===== src/rtl/seq_detector_param.sv =====
// rtl/seq_detector_param.sv - parametrised Mealy digit-sequence detector
//
// Purpose: watches a stream of DIGIT_W-bit digits and pulses
// sequence_detected in the same cycle as the last digit of a programmed
// SEQ_LEN-digit pattern. The pattern can be rewritten while idle.
// Overlapping or non-overlapping detection is selectable, and a saturating
// counter records the matches seen since the last start.
//
// Optional macro: SEQ_DETECT_MASK_EN adds pat_mask_we and a per-position
// wildcard mask.
//
// Ports:
//   clk               rising-edge clock
//   asyn_n_rst        asynchronous active-low reset
//   start             enter/restart RUN; clears history, fill and count
//   stop              return to IDLE (wins over start)
//   overlap           1 = overlapping matches allowed
//   digit_valid       digit_in valid this cycle
//   digit_in          incoming digit
//   pat_we            pattern write strobe (IDLE only)
//   pat_addr          pattern digit index
//   pat_data          pattern digit value
//   pat_mask_we       (mask build only) redirect write to wildcard mask bit
//   sequence_detected combinational match pulse
//   match_count       saturating match count since start
//   busy              registered, 1 while in RUN
`timescale 1ns/1ps

module seq_detector_param #(
  parameter int DIGIT_W = 4,
  parameter int SEQ_LEN = 8,
  parameter logic [SEQ_LEN*DIGIT_W-1:0] DEFAULT_PATTERN = 32'h8244_4300,
  parameter int CNT_W = 8
) (
  input  logic                       clk,
  input  logic                       asyn_n_rst,
  input  logic                       start,
  input  logic                       stop,
  input  logic                       overlap,
  input  logic                       digit_valid,
  input  logic [DIGIT_W-1:0]         digit_in,
  input  logic                       pat_we,
  input  logic [$clog2(SEQ_LEN)-1:0] pat_addr,
  input  logic [DIGIT_W-1:0]         pat_data,
`ifdef SEQ_DETECT_MASK_EN
  input  logic                       pat_mask_we,
`endif
  output logic                       sequence_detected,
  output logic [CNT_W-1:0]           match_count,
  output logic                       busy
);

  localparam int HW = (SEQ_LEN-1)*DIGIT_W;
  localparam int FW = $clog2(SEQ_LEN);
  localparam logic [FW-1:0] FILL_MAX = FW'(SEQ_LEN-1);

  typedef enum logic {IDLE, RUN} state_t;

  state_t                      state;
  logic [HW-1:0]               hist;     // newest digit in the low bits
  logic [FW-1:0]               fill;
  logic [SEQ_LEN*DIGIT_W-1:0]  pattern;
  logic [SEQ_LEN-1:0]          mask;

  logic                        accept;
  logic                        hist_ok;
  logic                        last_ok;
  logic                        match;
  logic                        addr_ok;
  logic [HW+DIGIT_W-1:0]       shifted;

`ifndef SEQ_DETECT_MASK_EN
  assign mask = '0;
`endif

  assign accept  = (state == RUN) && digit_valid && !start && !stop;
  assign addr_ok = (32'(pat_addr) < SEQ_LEN);
  assign shifted = {hist, digit_in};

  // History oldest digit sits at the top, so history position i lines up
  // with pattern digit i.
  always_comb begin
    hist_ok = 1'b1;
    for (int i = 0; i < SEQ_LEN-1; i++) begin
      if (!mask[i] &&
          hist[(SEQ_LEN-2-i)*DIGIT_W +: DIGIT_W] != pattern[(SEQ_LEN-1-i)*DIGIT_W +: DIGIT_W])
        hist_ok = 1'b0;
    end
    last_ok = mask[SEQ_LEN-1] || (digit_in == pattern[DIGIT_W-1:0]);
    match   = accept && (fill == FILL_MAX) && hist_ok && last_ok;
  end

  assign sequence_detected = match;

  always_ff @(posedge clk or negedge asyn_n_rst) begin
    if (!asyn_n_rst) begin
      state       <= IDLE;
      busy        <= 1'b0;
      hist        <= '0;
      fill        <= '0;
      match_count <= '0;
      pattern     <= DEFAULT_PATTERN;
`ifdef SEQ_DETECT_MASK_EN
      mask        <= '0;
`endif
    end else begin
      case (state)
        IDLE: begin
          if (start && !stop) begin
            state       <= RUN;
            busy        <= 1'b1;
            hist        <= '0;
            fill        <= '0;
            match_count <= '0;
          end else if (pat_we && addr_ok) begin
`ifdef SEQ_DETECT_MASK_EN
            if (pat_mask_we)
              mask[pat_addr] <= pat_data[0];
            else
              pattern[(SEQ_LEN-1-int'(pat_addr))*DIGIT_W +: DIGIT_W] <= pat_data;
`else
            pattern[(SEQ_LEN-1-int'(pat_addr))*DIGIT_W +: DIGIT_W] <= pat_data;
`endif
          end
        end
        RUN: begin
          if (stop) begin
            state <= IDLE;
            busy  <= 1'b0;
          end else if (start) begin
            hist        <= '0;
            fill        <= '0;
            match_count <= '0;
          end else if (accept) begin
            hist <= shifted[HW-1:0];
            // Non-overlapping mode needs a full fresh sequence after a hit.
            if (match && !overlap)
              fill <= '0;
            else if (fill != FILL_MAX)
              fill <= fill + 1'b1;
            if (match && match_count != {CNT_W{1'b1}})
              match_count <= match_count + 1'b1;
          end
        end
        default: begin
          state <= IDLE;
          busy  <= 1'b0;
        end
      endcase
    end
  end

endmodule

===== config.mk =====
export PLATFORM = asap7
export DESIGN_NAME = seq_detector_param
export DESIGN_NICKNAME = d
export VERILOG_FILES = /design/src/rtl/seq_detector_param.sv
export SDC_FILE = /design/constraint.sdc
export NUM_CORES = 1
export LEC_CHECK = 0
export BUFFER_PORTS_ARGS = -buffer_cell BUFx2_ASAP7_75t_R
export CORE_MARGIN = 1
export CORE_UTILIZATION = 40
export CORNER = BC
export DETAILED_ROUTE_END_ITERATION = 8
export GPL_ROUTABILITY_DRIVEN = 0
export PLACE_DENSITY = 0.58
export SETUP_SLACK_MARGIN = 10.0
export SYNTH_ARGS = -nofsm -noshare
export SYNTH_HDL_FRONTEND = slang
export SYNTH_SLANG_ARGS = --single-unit
export TNS_END_PERCENT = 1

===== constraint.sdc =====
# times in ps, capacitances in fF
create_clock -name clk -period 360 [get_ports clk]
set_input_delay 54 -clock clk [delete_from_list [all_inputs] [get_ports clk]]
set_output_delay 54 -clock clk [all_outputs]
set_load 5 [all_outputs]

# Yosys cells after proc, flatten, opt, wreduce, memory -nomap -nowiden
# Index checks and enable logic that the tools add are counted.
[totals]
wordCells = 80
ff_bits = 73
input_bits = 18
output_inout_bits = 10
[op_classes]
eq_ne = 17
reduce_logical = 17
shifts = 2
n_mux = 32
n_addsub = 4
n_bitwise = 2
[op_table]
columns = ["op", "n"]
rows = [
  ["28-bit 2-to-1 mux", 4],
  ["28-bit one-hot mux with 2 select lines", 1],
  ["8-bit 2-to-1 mux", 5],
  ["6-bit negation with 33-bit output", 1],
  ["4-bit by 33-bit variable shift with 32-bit output, first input constant", 1],
  ["4-bit by 33-bit indexed part select with 32-bit output", 1],
  ["32-bit bitwise mux", 1],
  ["4-bit != test", 7],
  ["3-bit 2-to-1 mux", 6],
  ["8-bit one-hot mux with 2 select lines", 1],
  ["1-bit 2-to-1 mux", 11],
  ["1-bit logical AND", 9],
  ["8-bit by 1-bit adder with 8-bit output, second input constant", 1],
  ["8-bit != test, second input constant", 1],
  ["4-bit AND reduction", 2],
  ["2-bit != test, second input constant", 3],
  ["3-bit by 2-bit != test with 1-bit output, second input constant", 2],
  ["3-bit one-hot mux with 2 select lines", 1],
  ["3-bit AND reduction", 2],
  ["4-bit == test", 1],
  ["4-bit by 2-bit != test with 1-bit output, second input constant", 1],
  ["1-bit one-hot mux with 2 select lines", 2],
  ["3-bit by 3-bit subtractor with 4-bit output, first input constant", 1],
  ["3-bit by 1-bit adder with 3-bit output, second input constant", 1],
  ["5 further kinds", 8],
]

# Longest topological paths before layout
# Gate-level depths: netlist (run 1).
[depth]
ltp_word = 16
ltp_mapped = 9
mapped_depth_nobuf = 7

# Least setup slack after synthesis (run 1)
# OpenSTA, ideal clock, no wires.
[synth_timing]
path_kind = "register to register"
from = "reg hist[16]"
to = "reg match_count[5]"
setup_time_ps = 14.7
slack_ps = 132.8
arrival_ps = 212.5
path_buffers = 0
stages_incl_launch_ff = 8
required_ps = 345.3
period_less_slack_ps = 227.2
path_cell_list = "DFFASRHQNx1 XNOR2x1 AND4x1 AND5x2 AND5x1 AO31x2 AND4x1 AO21x2"
[synth_via]
elab_chain_len = 11
[synth_rtl]
columns = ["item", "line_no", "source"]
rows = [
  ["start, declared", "60", "logic [HW-1:0] hist;"],
  ["start signal, assigned", "135", "hist <= shifted[HW-1:0];"],
  ["4-bit != test", "86", "hist[(SEQ_LEN-2-i)*DIGIT_W +: DIGIT_W] != pattern[(SEQ_LEN-1-i)*DIGIT_W +: DIGIT_W])"],
  ["1-bit 2-to-1 mux (5 in series)", "85", "if (!mask[i] &&"],
  ["1-bit logical AND (2 in series)", "90", "match = accept && (fill == FILL_MAX) && hist_ok && last_ok;"],
  ["1-bit logical AND", "141", "if (match && match_count != {CNT_W{1'b1}})"],
  ["3-bit by 2-bit != test with 1-bit output (no line)", "-", ""],
  ["4-bit AND reduction (no line)", "-", ""],
  ["end signal, assigned", "142", "match_count <= match_count + 1'b1;"],
  ["end, declared", "49", "output logic [CNT_W-1:0] match_count,"],
]
# Every way passes these cells.
# A chain may end at the register's enable or synchronous reset.

# Worst setup path in the final report (run 1)
[layout_timing]
from = "reg state"
to = "out sequence_detected"
[layout_via]
elab_chain_len = 6
[layout_rtl]
columns = ["item", "line_no", "source"]
rows = [
  ["start, declared", "59", "state_t state;"],
  ["start signal, assigned", "97", "state <= IDLE;"],
  ["start signal, assigned", "110", "state <= RUN;"],
  ["start signal, assigned", "128", "state <= IDLE;"],
  ["1-bit logical AND (3 in series)", "76", "assign accept = (state == RUN) && digit_valid && !start && !stop;"],
  ["1-bit logical AND (3 in series)", "90", ""],
  ["end, declared", "48", "output logic sequence_detected,"],
]
# Every way passes these cells.

==> results of run 1 <==
## logic make-up after synthesis
group / after synthesis / synth area share [%]
AOI/OAI and AO/OA: 94 / 18.28
xor gates and xnor gates: 22 / 6.407
and+or+nand+nor: 126 / 20.79
other: 1 / 0.07845
buffers and inverters: 49 / 4.812
DFF: 73 / 49.63
## worst max-delay path by stage
stage,from,to,depth (start not counted)
after floorplan,hist[16],match_count[5],7
after global placement,start,sequence_detected,6
after detailed placement,start,sequence_detected,6
after CTS,state,sequence_detected,5
after global routing,state,sequence_detected,5
final,state,sequence_detected,5
## stage by stage
| stage | util [%] | worst slack [ps] | area [sq um] | hold slack (ps) |
|---|---|---|---|---|
| after global routing | 46.86 | 40.36 | 64.05 | 26.06 |
| after global placement | 45.53 | 98.24 | 62.23 | 38.91 |
| after detailed placement | 45.53 | 94.88 | 62.23 | 38.48 |
| after CTS | 46.86 | 50.07 | 64.05 | 26.23 |
| after floorplan | - | 132.8 | 58.90 | 28.21 |
| final | 46.86 | 51.75 | 64.05 | 26.48 |
## cells in the mapped netlist
library cell  number  share of area [%]
AND4x2             2               0.42
AND5x2             1               0.52
AO31x2             1               0.42
OR4x1              2               0.37
OA211x2            1               0.21
AO21x2             1               0.18
XOR2x1             1               0.31
AND2x2             6               0.94
OAI22x1            2               0.52
AOI22x1            3               0.78
XNOR2x1            2               0.63
DFFASRHQNx1       73                 50
OA22x2             1               0.26
AOI21x1            3               0.63
OR2x2              3               0.47
OA21x2             3               0.55
AO32x1             1               0.21
TIEHIx1            1              0.078
NAND2x1            6               0.94
OA222x2            1               0.31
AND5x1             4               0.84
AO221x2            1               0.29
INVx1             31                2.4
NOR2x1            42                6.6
AND4x1            11                2.0
XNOR2x2           12                3.5
AOI211x1           1               0.31
OAI21x1           26                5.4
AO22x1             3               0.71
BUFx3              1               0.16
OR3x1             30                4.7
AND3x1            19                3.0
AO21x1            45                7.1
BUFx2             17                2.2
XOR2x2             7                2.0
OA31x2             1               0.39
## state kept, by name, summed over array words and instances, names as in the netlist
register	cells
fill	3
pattern	32
match_count	8
state	1
busy	1
hist	28
## cell type report
cell class                 count  area, sq um  share of cell area, %
clock buffer                  13        1.735                  2.709
timing repair buffer          29        2.143                  3.346
clock inverter                 1      0.08748                 0.1366
tie                           73        3.193                  4.985
inverter                      31        1.356                  2.117
tap                           86        2.508                  3.915
multi-input combinational    242        25.35                  39.59
sequential                    73        27.67                  43.21
## worst reg2reg max path, stage delays in order, from the launching register on
cell and delay (ps):
DFFASRHQNx1 61, OR2x2 50, NOR2x1 21, AND3x1 31
AND3x1 22, AND3x1 26, AO22x1 20
## power breakdown
part	switching (mW)	internal [mW]
combinational	0.0858	0.0989
clock	0.104	0.123
sequential	0.0437	0.273
## per-layer routing
| metal | wire, microns | vias to the layer above | GRT usage [%] |
|---|---|---|---|
| M7 | 0 | - | 0 |
| M6 | 0 | 0 | 0 |
| M5 | 17 | 0 | 1.635 |
| M4 | 93 | 15 | 3.051 |
| M3 | 536 | 200 | 13.90 |
| M2 | 495 | 2156 | 18.75 |
| M1 | - | 1365 | - |
==> results.toml, run 1 <==
[status]
status = "complete, no violations"

[final_layout]
area_growth_pct = 14.88
drive_above_1_share_pct = 18.18
final_cell_count_no_fill = 548
layout_common_cells = "73 x DFFASRHQNx1, 73 x TIEHIx1, 45 x AO21x1"
nets = 477
fillCellCount = 717
diodes = 0

[route]
postRouteAntennaNets = 0
via_count = 3736
drt-initial-drc-count = 93
drc = 0
via_per_inst = 6.818
wl_microns = 1143
routedWlPerCell_microns = 2.086
first_pass_iters = 3

[clock_network]
cts_sinks = 73
htree_levels = 3
postCtsHoldBufs = 0
cts_buffers = 9
cts_resized = 0
cts_setup_buffers = 0
cts_buffer_depth = 2
cts_tree = "built"
clk_pin_slew_worst_paths_ps = 17
clock_latency_ps = 48
ctsRootBufferMaster = "BUFx4"

[setup_path]
path_delay_family = "simple AND/OR/NAND/NOR gates"
crit_path_top_delay_cell = "DFFASRHQNx1"
crit_type = "flop to output pin"
r2r_cells = 6
path_cells = "OR2x2 -> NOR2x1 -> AND3x1 -> AND3x1 -> BUFx2"
reg2reg_to = "match_count[1]"
endpoint_kind = "output pin"
start_kind = "flop"
rrSetupSlack_ps = 115
cp_common_cell = "AND3x1"
arrival_ps = 254
crit_fanout = 28
required_ps = 306
critical_path.max_stage_delay_ps = 61
path_buf_inv = 1
rr_startpoint = "state"

[min_path]
min_path_type = "input pin to async pin"

[synth]
seq_area_frac_synth_pct = 49.63
synth.ff_latch_count = 73
synth_area_per_cell_sq_um = 0.1528
netlist_area_sq_um = 55.75
yosys_warnings = 1
ys_types = 36
synthCells = 365

[global_route]
globalRouteTotalUtil_pct = 7.565
grt_pass1_vias = 3360
grt_pass1_wl_microns = 1790
grt_max_degree = 42
grt_overflow_total = 0

[floorplan]
rows = 43
ioPinCount = 28
die_y_microns = 13.81
die_area_sq_um = 190.6
core-area_sq_um = 136.7
die_w_microns = 13.81
initial_utilization_pct = 40.79

[timing]
finalSetupViolCount = 0
slew_headroom_pct = 47.46
tightest_slew_ps = 168.1
setup_tns_ps = 0
drv_slew = 0
hold_viol = 0
fmax_mhz = 3244
rsz0062_at_grt = "false"
fin_crit_ps = 308.2
finalCritPeriodShare_pct = 85.62
fin_skew_ps = 3.005

[pwr]
power-per-cell-area_nw_per_um2 = 11380
vdd_ir_drop_max_mv = 3.750
power_leakage_nw = 28.47
power_uw = 728.9

[placed_design]
dpl.cell_count = 534
io_buffers = 27
dp_hpwl_microns = 840.5

[run]
cap_violations = 0
(Power assumes the default switching activity.)
==> run 2: changes to the inputs <==
--- a/config.mk
+++ b/config.mk
@@ -11,7 +11,9 @@
 export CORNER = BC
 export DETAILED_ROUTE_END_ITERATION = 8
 export GPL_ROUTABILITY_DRIVEN = 0
+export GPL_TIMING_DRIVEN = 0
 export PLACE_DENSITY = 0.58
+export RECOVER_POWER = 100
 export SETUP_SLACK_MARGIN = 10.0
 export SYNTH_ARGS = -nofsm -noshare
 export SYNTH_HDL_FRONTEND = slang
==> results.toml, run 2 (same netlist as run 1, synthesis figures left out) <==
[global_route]
grt_overflow_total = 0
grt_max_degree = 74
grt_pass1_wl_microns = 1800
grt_pass1_vias = 3352
globalRouteTotalUtil_pct = 7.616

[setup_path]
crit_type = "flop to output pin"
path_cells = "BUFx2 -> OR2x2 -> BUFx2 -> NOR2x1 -> AND3x1 -> AND3x1 -> BUFx2"
rr_startpoint = "hist[16]"
startpoint = "state"
critical_path.max_stage_delay_ps = 39
cp_common_cell = "BUFx2"
crit_path_top_delay_cell = "DFFASRHQNx1"
endpoint_kind = "output pin"
start_kind = "flop"
arrival_ps = 246
crit_fanout = 10
required_ps = 306

[pwr]
clockPowerShare_pct = 29.6
p_sw_share_pct = 33.78
internal-power_uw = 474.4
switching_power_uw = 242.0
power_frac_comb_pct = 26.5
power_frac_seq_pct = 44.0
power_leakage_nw = 29.27
power-per-cell-area_nw_per_um2 = 11010
vdd_ir_drop_max_mv = 3.682

[placed_design]
pre_cts_ws_ps = 103.8
dp_hpwl_microns = 843.7
io_buffers = 27
dpl_cell_area_sq_um = 63.38

[timing]
slew_headroom_pct = 13.48
finalCritPeriodShare_pct = 83.22
fin_crit_ps = 299.6
tightest_slew_ps = 276.9
setup_tns_ps = 0
worst_slack_ps = 60.43
hold_slack_ps = 28.56
drv_slew = 0
finalSetupViolCount = 0
fmax_mhz = 3338
rsz0062_at_grt = "false"
hold_viol = 0
fin_skew_ps = 2.895

[floorplan]
initial_utilization_pct = 40.79
die_w_microns = 13.81
core-area_sq_um = 136.7
rows = 43
die_y_microns = 13.81
ioPinCount = 28
die_area_sq_um = 190.6

[final_layout]
layout_common_cells = "73 x DFFASRHQNx1, 73 x TIEHIx1, 46 x BUFx2"
seqCellArea_sq_um = 27.67
postLayoutCellArea_sq_um = 65.07
diodes = 0
area_growth_pct = 16.71
drive_above_1_share_pct = 21.25
largest_reg_flops = 32
multi_input_comb_area_sq_um = 25.35
largest_register = "pattern"
fillCellCount = 706
nets = 493
top_regs = "pattern (32), hist (28), match_count (8)"

[clock_network]
cts_buffer_depth = 2
clock_latency_ps = 48
cts_tree = "built"
cts_buffers = 9
clk_pin_slew_worst_paths_ps = 17
cts_resized = 0
htree_levels = 3
ctsRootBufferMaster = "BUFx4"
postCtsHoldBufs = 0
cts_setup_buffers = 0
cts_sinks = 73

[min_path]
min_path_type = "input pin to flop"
worstHoldStart = "digit_in[2]"

[route]
first_pass_iters = 4
via_count = 3822
m2Wirelength_microns = 498
via_per_inst = 6.753
wl_m4_microns = 85
dr_wl_m3_microns = 541
routedWlPerCell_microns = 2.041
wl_microns = 1155
postRouteAntennaNets = 0
drc = 0
drt-initial-drc-count = 81
top_layer_used = "M5"

[status]
status = "complete, no violations"

[run]
cap_violations = 0
## run 2: cell count changes in the layout (fill, tap and decap cells not counted), sizes merged
cell and change:
INV +3, BUF +15
## run 2: path summary, 6_finish.rpt
kind	end	slack [ps]	cells after the start
max in group asynchronous	pattern[8]	201	1
min	hist[2]	29	3
min in group asynchronous	hist[17]	51	1
max	sequence_detected	60	7
max reg2reg	match_count[5]	121	7
min reg2reg	hist[10]	38	1
## run 2: area by class of cell
type                            count  share of cell area (%)
Timing Repair Buffer               27                   3.025
Tap cell                           86                   3.854
Clock buffer                       12                   2.151
Clock inverter                      4                  0.4705
Tie cell                           73                   4.907
Inverter                           31                   2.084
Sequential cell                    73                   42.53
Buffer                             18                   2.017
Multi-Input combinational cell    242                   38.96
## run 2: per-stage QoR
| step | power, mW | util (%) | cells |
|---|---|---|---|
| 2_1_floorplan | 0.4729 | - | 437 |
| 5_1_grt | 0.7414 | 47.61 | 566 |
| 3_3_place_gp | 0.5088 | 46.37 | 550 |
| 4_1_cts | 0.7203 | 47.62 | 566 |
| 3_5_place_dp | 0.5104 | 46.37 | 550 |
| 6_report | 0.7164 | 47.61 | 566 |
## run 2: per-layer routing
metal | track usage (%) | vias to the layer above
M3 | 13.82 | 188
M6 | 0 | 0
M4 | 2.103 | 25
M2 | 19.34 | 2208
M1 | - | 1401
M7 | 0 | -
M5 | 2.409 | 0
## run 2: power by group through the flow
| stage | combinational, mW | clock (mW) | sequential [mW] |
|---|---|---|---|
| 2_1_floorplan | 0.160 | 0 | 0.313 |
| 3_3_place_gp | 0.188 | 0 | 0.321 |
| 3_5_place_dp | 0.190 | 0 | 0.321 |
| 4_1_cts | 0.190 | 0.215 | 0.315 |
| 5_1_grt | 0.199 | 0.225 | 0.318 |
| 6_report | 0.190 | 0.212 | 0.315 |
## run 2: worst max-delay path, delay by kind of cell (launching register included)
kind	cells	cell delay [ps]
buf+inv	3	67
flops	1	39
simple gates	4	89
==> run 3: changes to the inputs <==
--- a/config.mk
+++ b/config.mk
@@ -5,6 +5,7 @@
 export SDC_FILE = /design/constraint.sdc
 export NUM_CORES = 1
 export LEC_CHECK = 0
+export ABC_AREA = 1
 export BUFFER_PORTS_ARGS = -buffer_cell BUFx2_ASAP7_75t_R
 export CORE_MARGIN = 1
 export CORE_UTILIZATION = 40
@@ -12,7 +13,7 @@
 export DETAILED_ROUTE_END_ITERATION = 8
 export GPL_ROUTABILITY_DRIVEN = 0
 export GPL_TIMING_DRIVEN = 0
-export PLACE_DENSITY = 0.58
+export PLACE_DENSITY = 0.57
 export RECOVER_POWER = 100
 export SETUP_SLACK_MARGIN = 10.0
 export SYNTH_ARGS = -nofsm -noshare
==> constraint.sdc (replaced) <==
# times in ps, capacitances in fF
create_clock -name clk -period 290 [get_ports clk]
set_input_delay 43.5 -clock clk [delete_from_list [all_inputs] [get_ports clk]]
set_output_delay 43.5 -clock clk [all_outputs]
set_load 5 [all_outputs]
==> results.toml, run 3 <==
[route]
first_pass_iters = 4
postRouteAntennaNets = 0
via_count = 4403
drc = 0
drt-initial-drc-count = 75
wl_microns = 1354
via_per_inst = 6.372
routedWlPerCell_microns = 1.959

[pwr]
power_mw = 1.020
power_leakage_nw = 36.56
power-per-cell-area_nw_per_um2 = 13640
vdd_ir_drop_max_mv = 3.209

[clock_network]
cts_sinks = 73
clk_pin_slew_worst_paths_ps = 18
htree_levels = 3
clock_latency_ps = 47
cts_buffer_depth = 2
cts_tree = "built"
postCtsHoldBufs = 0
cts_buffers = 9
ctsRootBufferMaster = "BUFx4"

[final_layout]
fillCellCount = 876
largest_reg_flops = 32
drive_above_1_share_pct = 18.76
area_growth_pct = 14.30
nets = 612
diodes = 0
layout_common_cells = "73 x DFFASRHQNx1, 73 x TIEHIx1, 68 x INVx1"
largest_register = "pattern"
final_util_pct = 46.26
top_regs = "pattern (32), hist (28), match_count (8)"

[setup_path]
critical_path.max_stage_delay_ps = 47
crit_path_top_delay_cell = "DFFASRHQNx1"
crit_fanout = 10
reg2reg_to = "match_count[5]"
rr_startpoint = "pattern[27]"
endpoint = "sequence_detected"
start_kind = "flop"
arrival_ps = 230
startpoint = "state"
endpoint_kind = "output pin"
rrSetupSlack_ps = 51
crit_type = "flop to output pin"
required_ps = 247
cp_common_cell = "NOR2x1"
path_cells = "NOR2x1 -> BUFx6f -> AND4x1 -> AND5x1 -> NAND3x1 -> NOR2x1 -> BUFx2"
r2r_cells = 9

[synth]
synthCells = 483
synth_area_per_cell_sq_um = 0.1355
synthTopCellsByArea = "DFFASRHQNx1 42%, AO21x1 8.2%, NOR2x1 7.5%, NAND2x1 7.0%, AND3x1 5.2%"
synth.ff_latch_count = 73
netlist_area_sq_um = 65.45
yosysMostFrequentCell = "DFFASRHQNx1"
synth_top_area_cell = "DFFASRHQNx1"
ys_types = 33
synth_ff_type = "DFFASRHQNx1"
synthArstFlopShare_pct = 100.0
seq_area_frac_synth_pct = 42.28
synth_top_area_share_pct = 42.28
yosys_warnings = 1
netlist_top_cells_count = "73 x DFFASRHQNx1, 66 x INVx1, 61 x AO21x1"

[global_route]
globalRouteTotalUtil_pct = 7.989
grt_max_degree = 74
grt_pass1_vias = 4063
grt_pass1_wl_microns = 2115
grt_overflow_total = 0

[min_path]
min_path_type = "input pin to flop"

[timing]
hold_slack_ps = 17.75
hold_viol = 0
tightest_slew_ps = 289.1
fmax_mhz = 3660
setup_tns_ps = 0
finalSetupViolCount = 0
finalCritPeriodShare_pct = 94.22
slew_headroom_pct = 9.661
fin_crit_ps = 273.2
rsz0062_at_grt = "false"
fin_skew_ps = 2.856
drv_slew = 0

[floorplan]
core-area_sq_um = 161.7
ioPinCount = 28
die_w_microns = 14.79
die_y_microns = 14.79
rows = 47
initial_utilization_pct = 40.47
die_area_sq_um = 218.8

[status]
status = "complete, no violations"

[placed_design]
io_buffers = 27
dp_hpwl_microns = 1041

[run]
cap_violations = 0
[run 3: routing by layer]
layer  vias up  GRT usage [%]  wire length [microns]
M7           -              0                      0
M5           0          2.287                     27
M2        2522          19.01                    565
M6           0              0                      0
M3         172          16.08                    683
M1        1684              -                      -
M4          25          1.550                     78
[run 3: logic make-up after synthesis]
kind of cell              count (synthesis)  share of synthesized area (%)
and+or+nand+nor                         191                          28.38
DFF                                      73                          42.28
buffers and inverters                    93                          7.418
other                                     1                        0.06683
xor gates and xnor gates                 30                          7.574
AOI/OAI and AO/OA                        95                          14.28
[run 3: power by group]
group          internal (mW)  leakage (nW)  switching (mW)
clock                  0.121          1.22           0.132
sequential             0.347          7.96          0.0730
combinational          0.165          27.4           0.182
[run 3: cell type report]
| class | count | area (sq um) | area share (%) |
|---|---|---|---|
| Inverter | 74 | 3.324 | 4.444 |
| Clock buffer | 12 | 1.400 | 1.871 |
| Timing Repair Buffer | 28 | 2.041 | 2.729 |
| Sequential cell | 73 | 27.67 | 36.99 |
| Multi-Input combinational cell | 316 | 32.82 | 43.87 |
| Buffer | 19 | 1.458 | 1.949 |
| Tap cell | 94 | 2.741 | 3.664 |
| Tie cell | 73 | 3.193 | 4.268 |
| Clock inverter | 2 | 0.1604 | 0.2144 |
[run 3: worst min-delay path by stage]
stage,end,slack (ps),cells after the start,from
3_3_place_gp,match_count[6],38,1,match_count[6]
5_1_grt,hist[3],15,3,digit_in[3]
4_1_cts,state,16,3,stop
2_1_floorplan,pattern[14],18,0,asyn_n_rst
3_5_place_dp,match_count[6],38,1,match_count[6]
6_report,hist[3],18,3,digit_in[3]
[run 3: worst max-delay path: cells and delay by family, from the launching register on]
kind	cells	cell delay, ps
and+or+nand+nor	5	93
DFF	1	47
buffers and inverters	2	41
[run 3: timing repair]
action                                  in CTS  in global routing
endpoints found under the setup margin       1                  1
setup buffers                                1                  0
gates resized for setup                      1                  2
[run 3: per-stage QoR]
| step | instances | worst slack, ps | cell area (sq um) |
|---|---|---|---|
| finish | 691 | 16.77 | 74.81 |
| global route | 691 | 6.905 | 74.81 |
| CTS | 691 | 13.57 | 74.97 |
| detailed placement | 676 | 54.58 | 73.31 |
| global placement | 676 | 54.01 | 73.31 |
| floorplan | 555 | 81.35 | 68.60 |
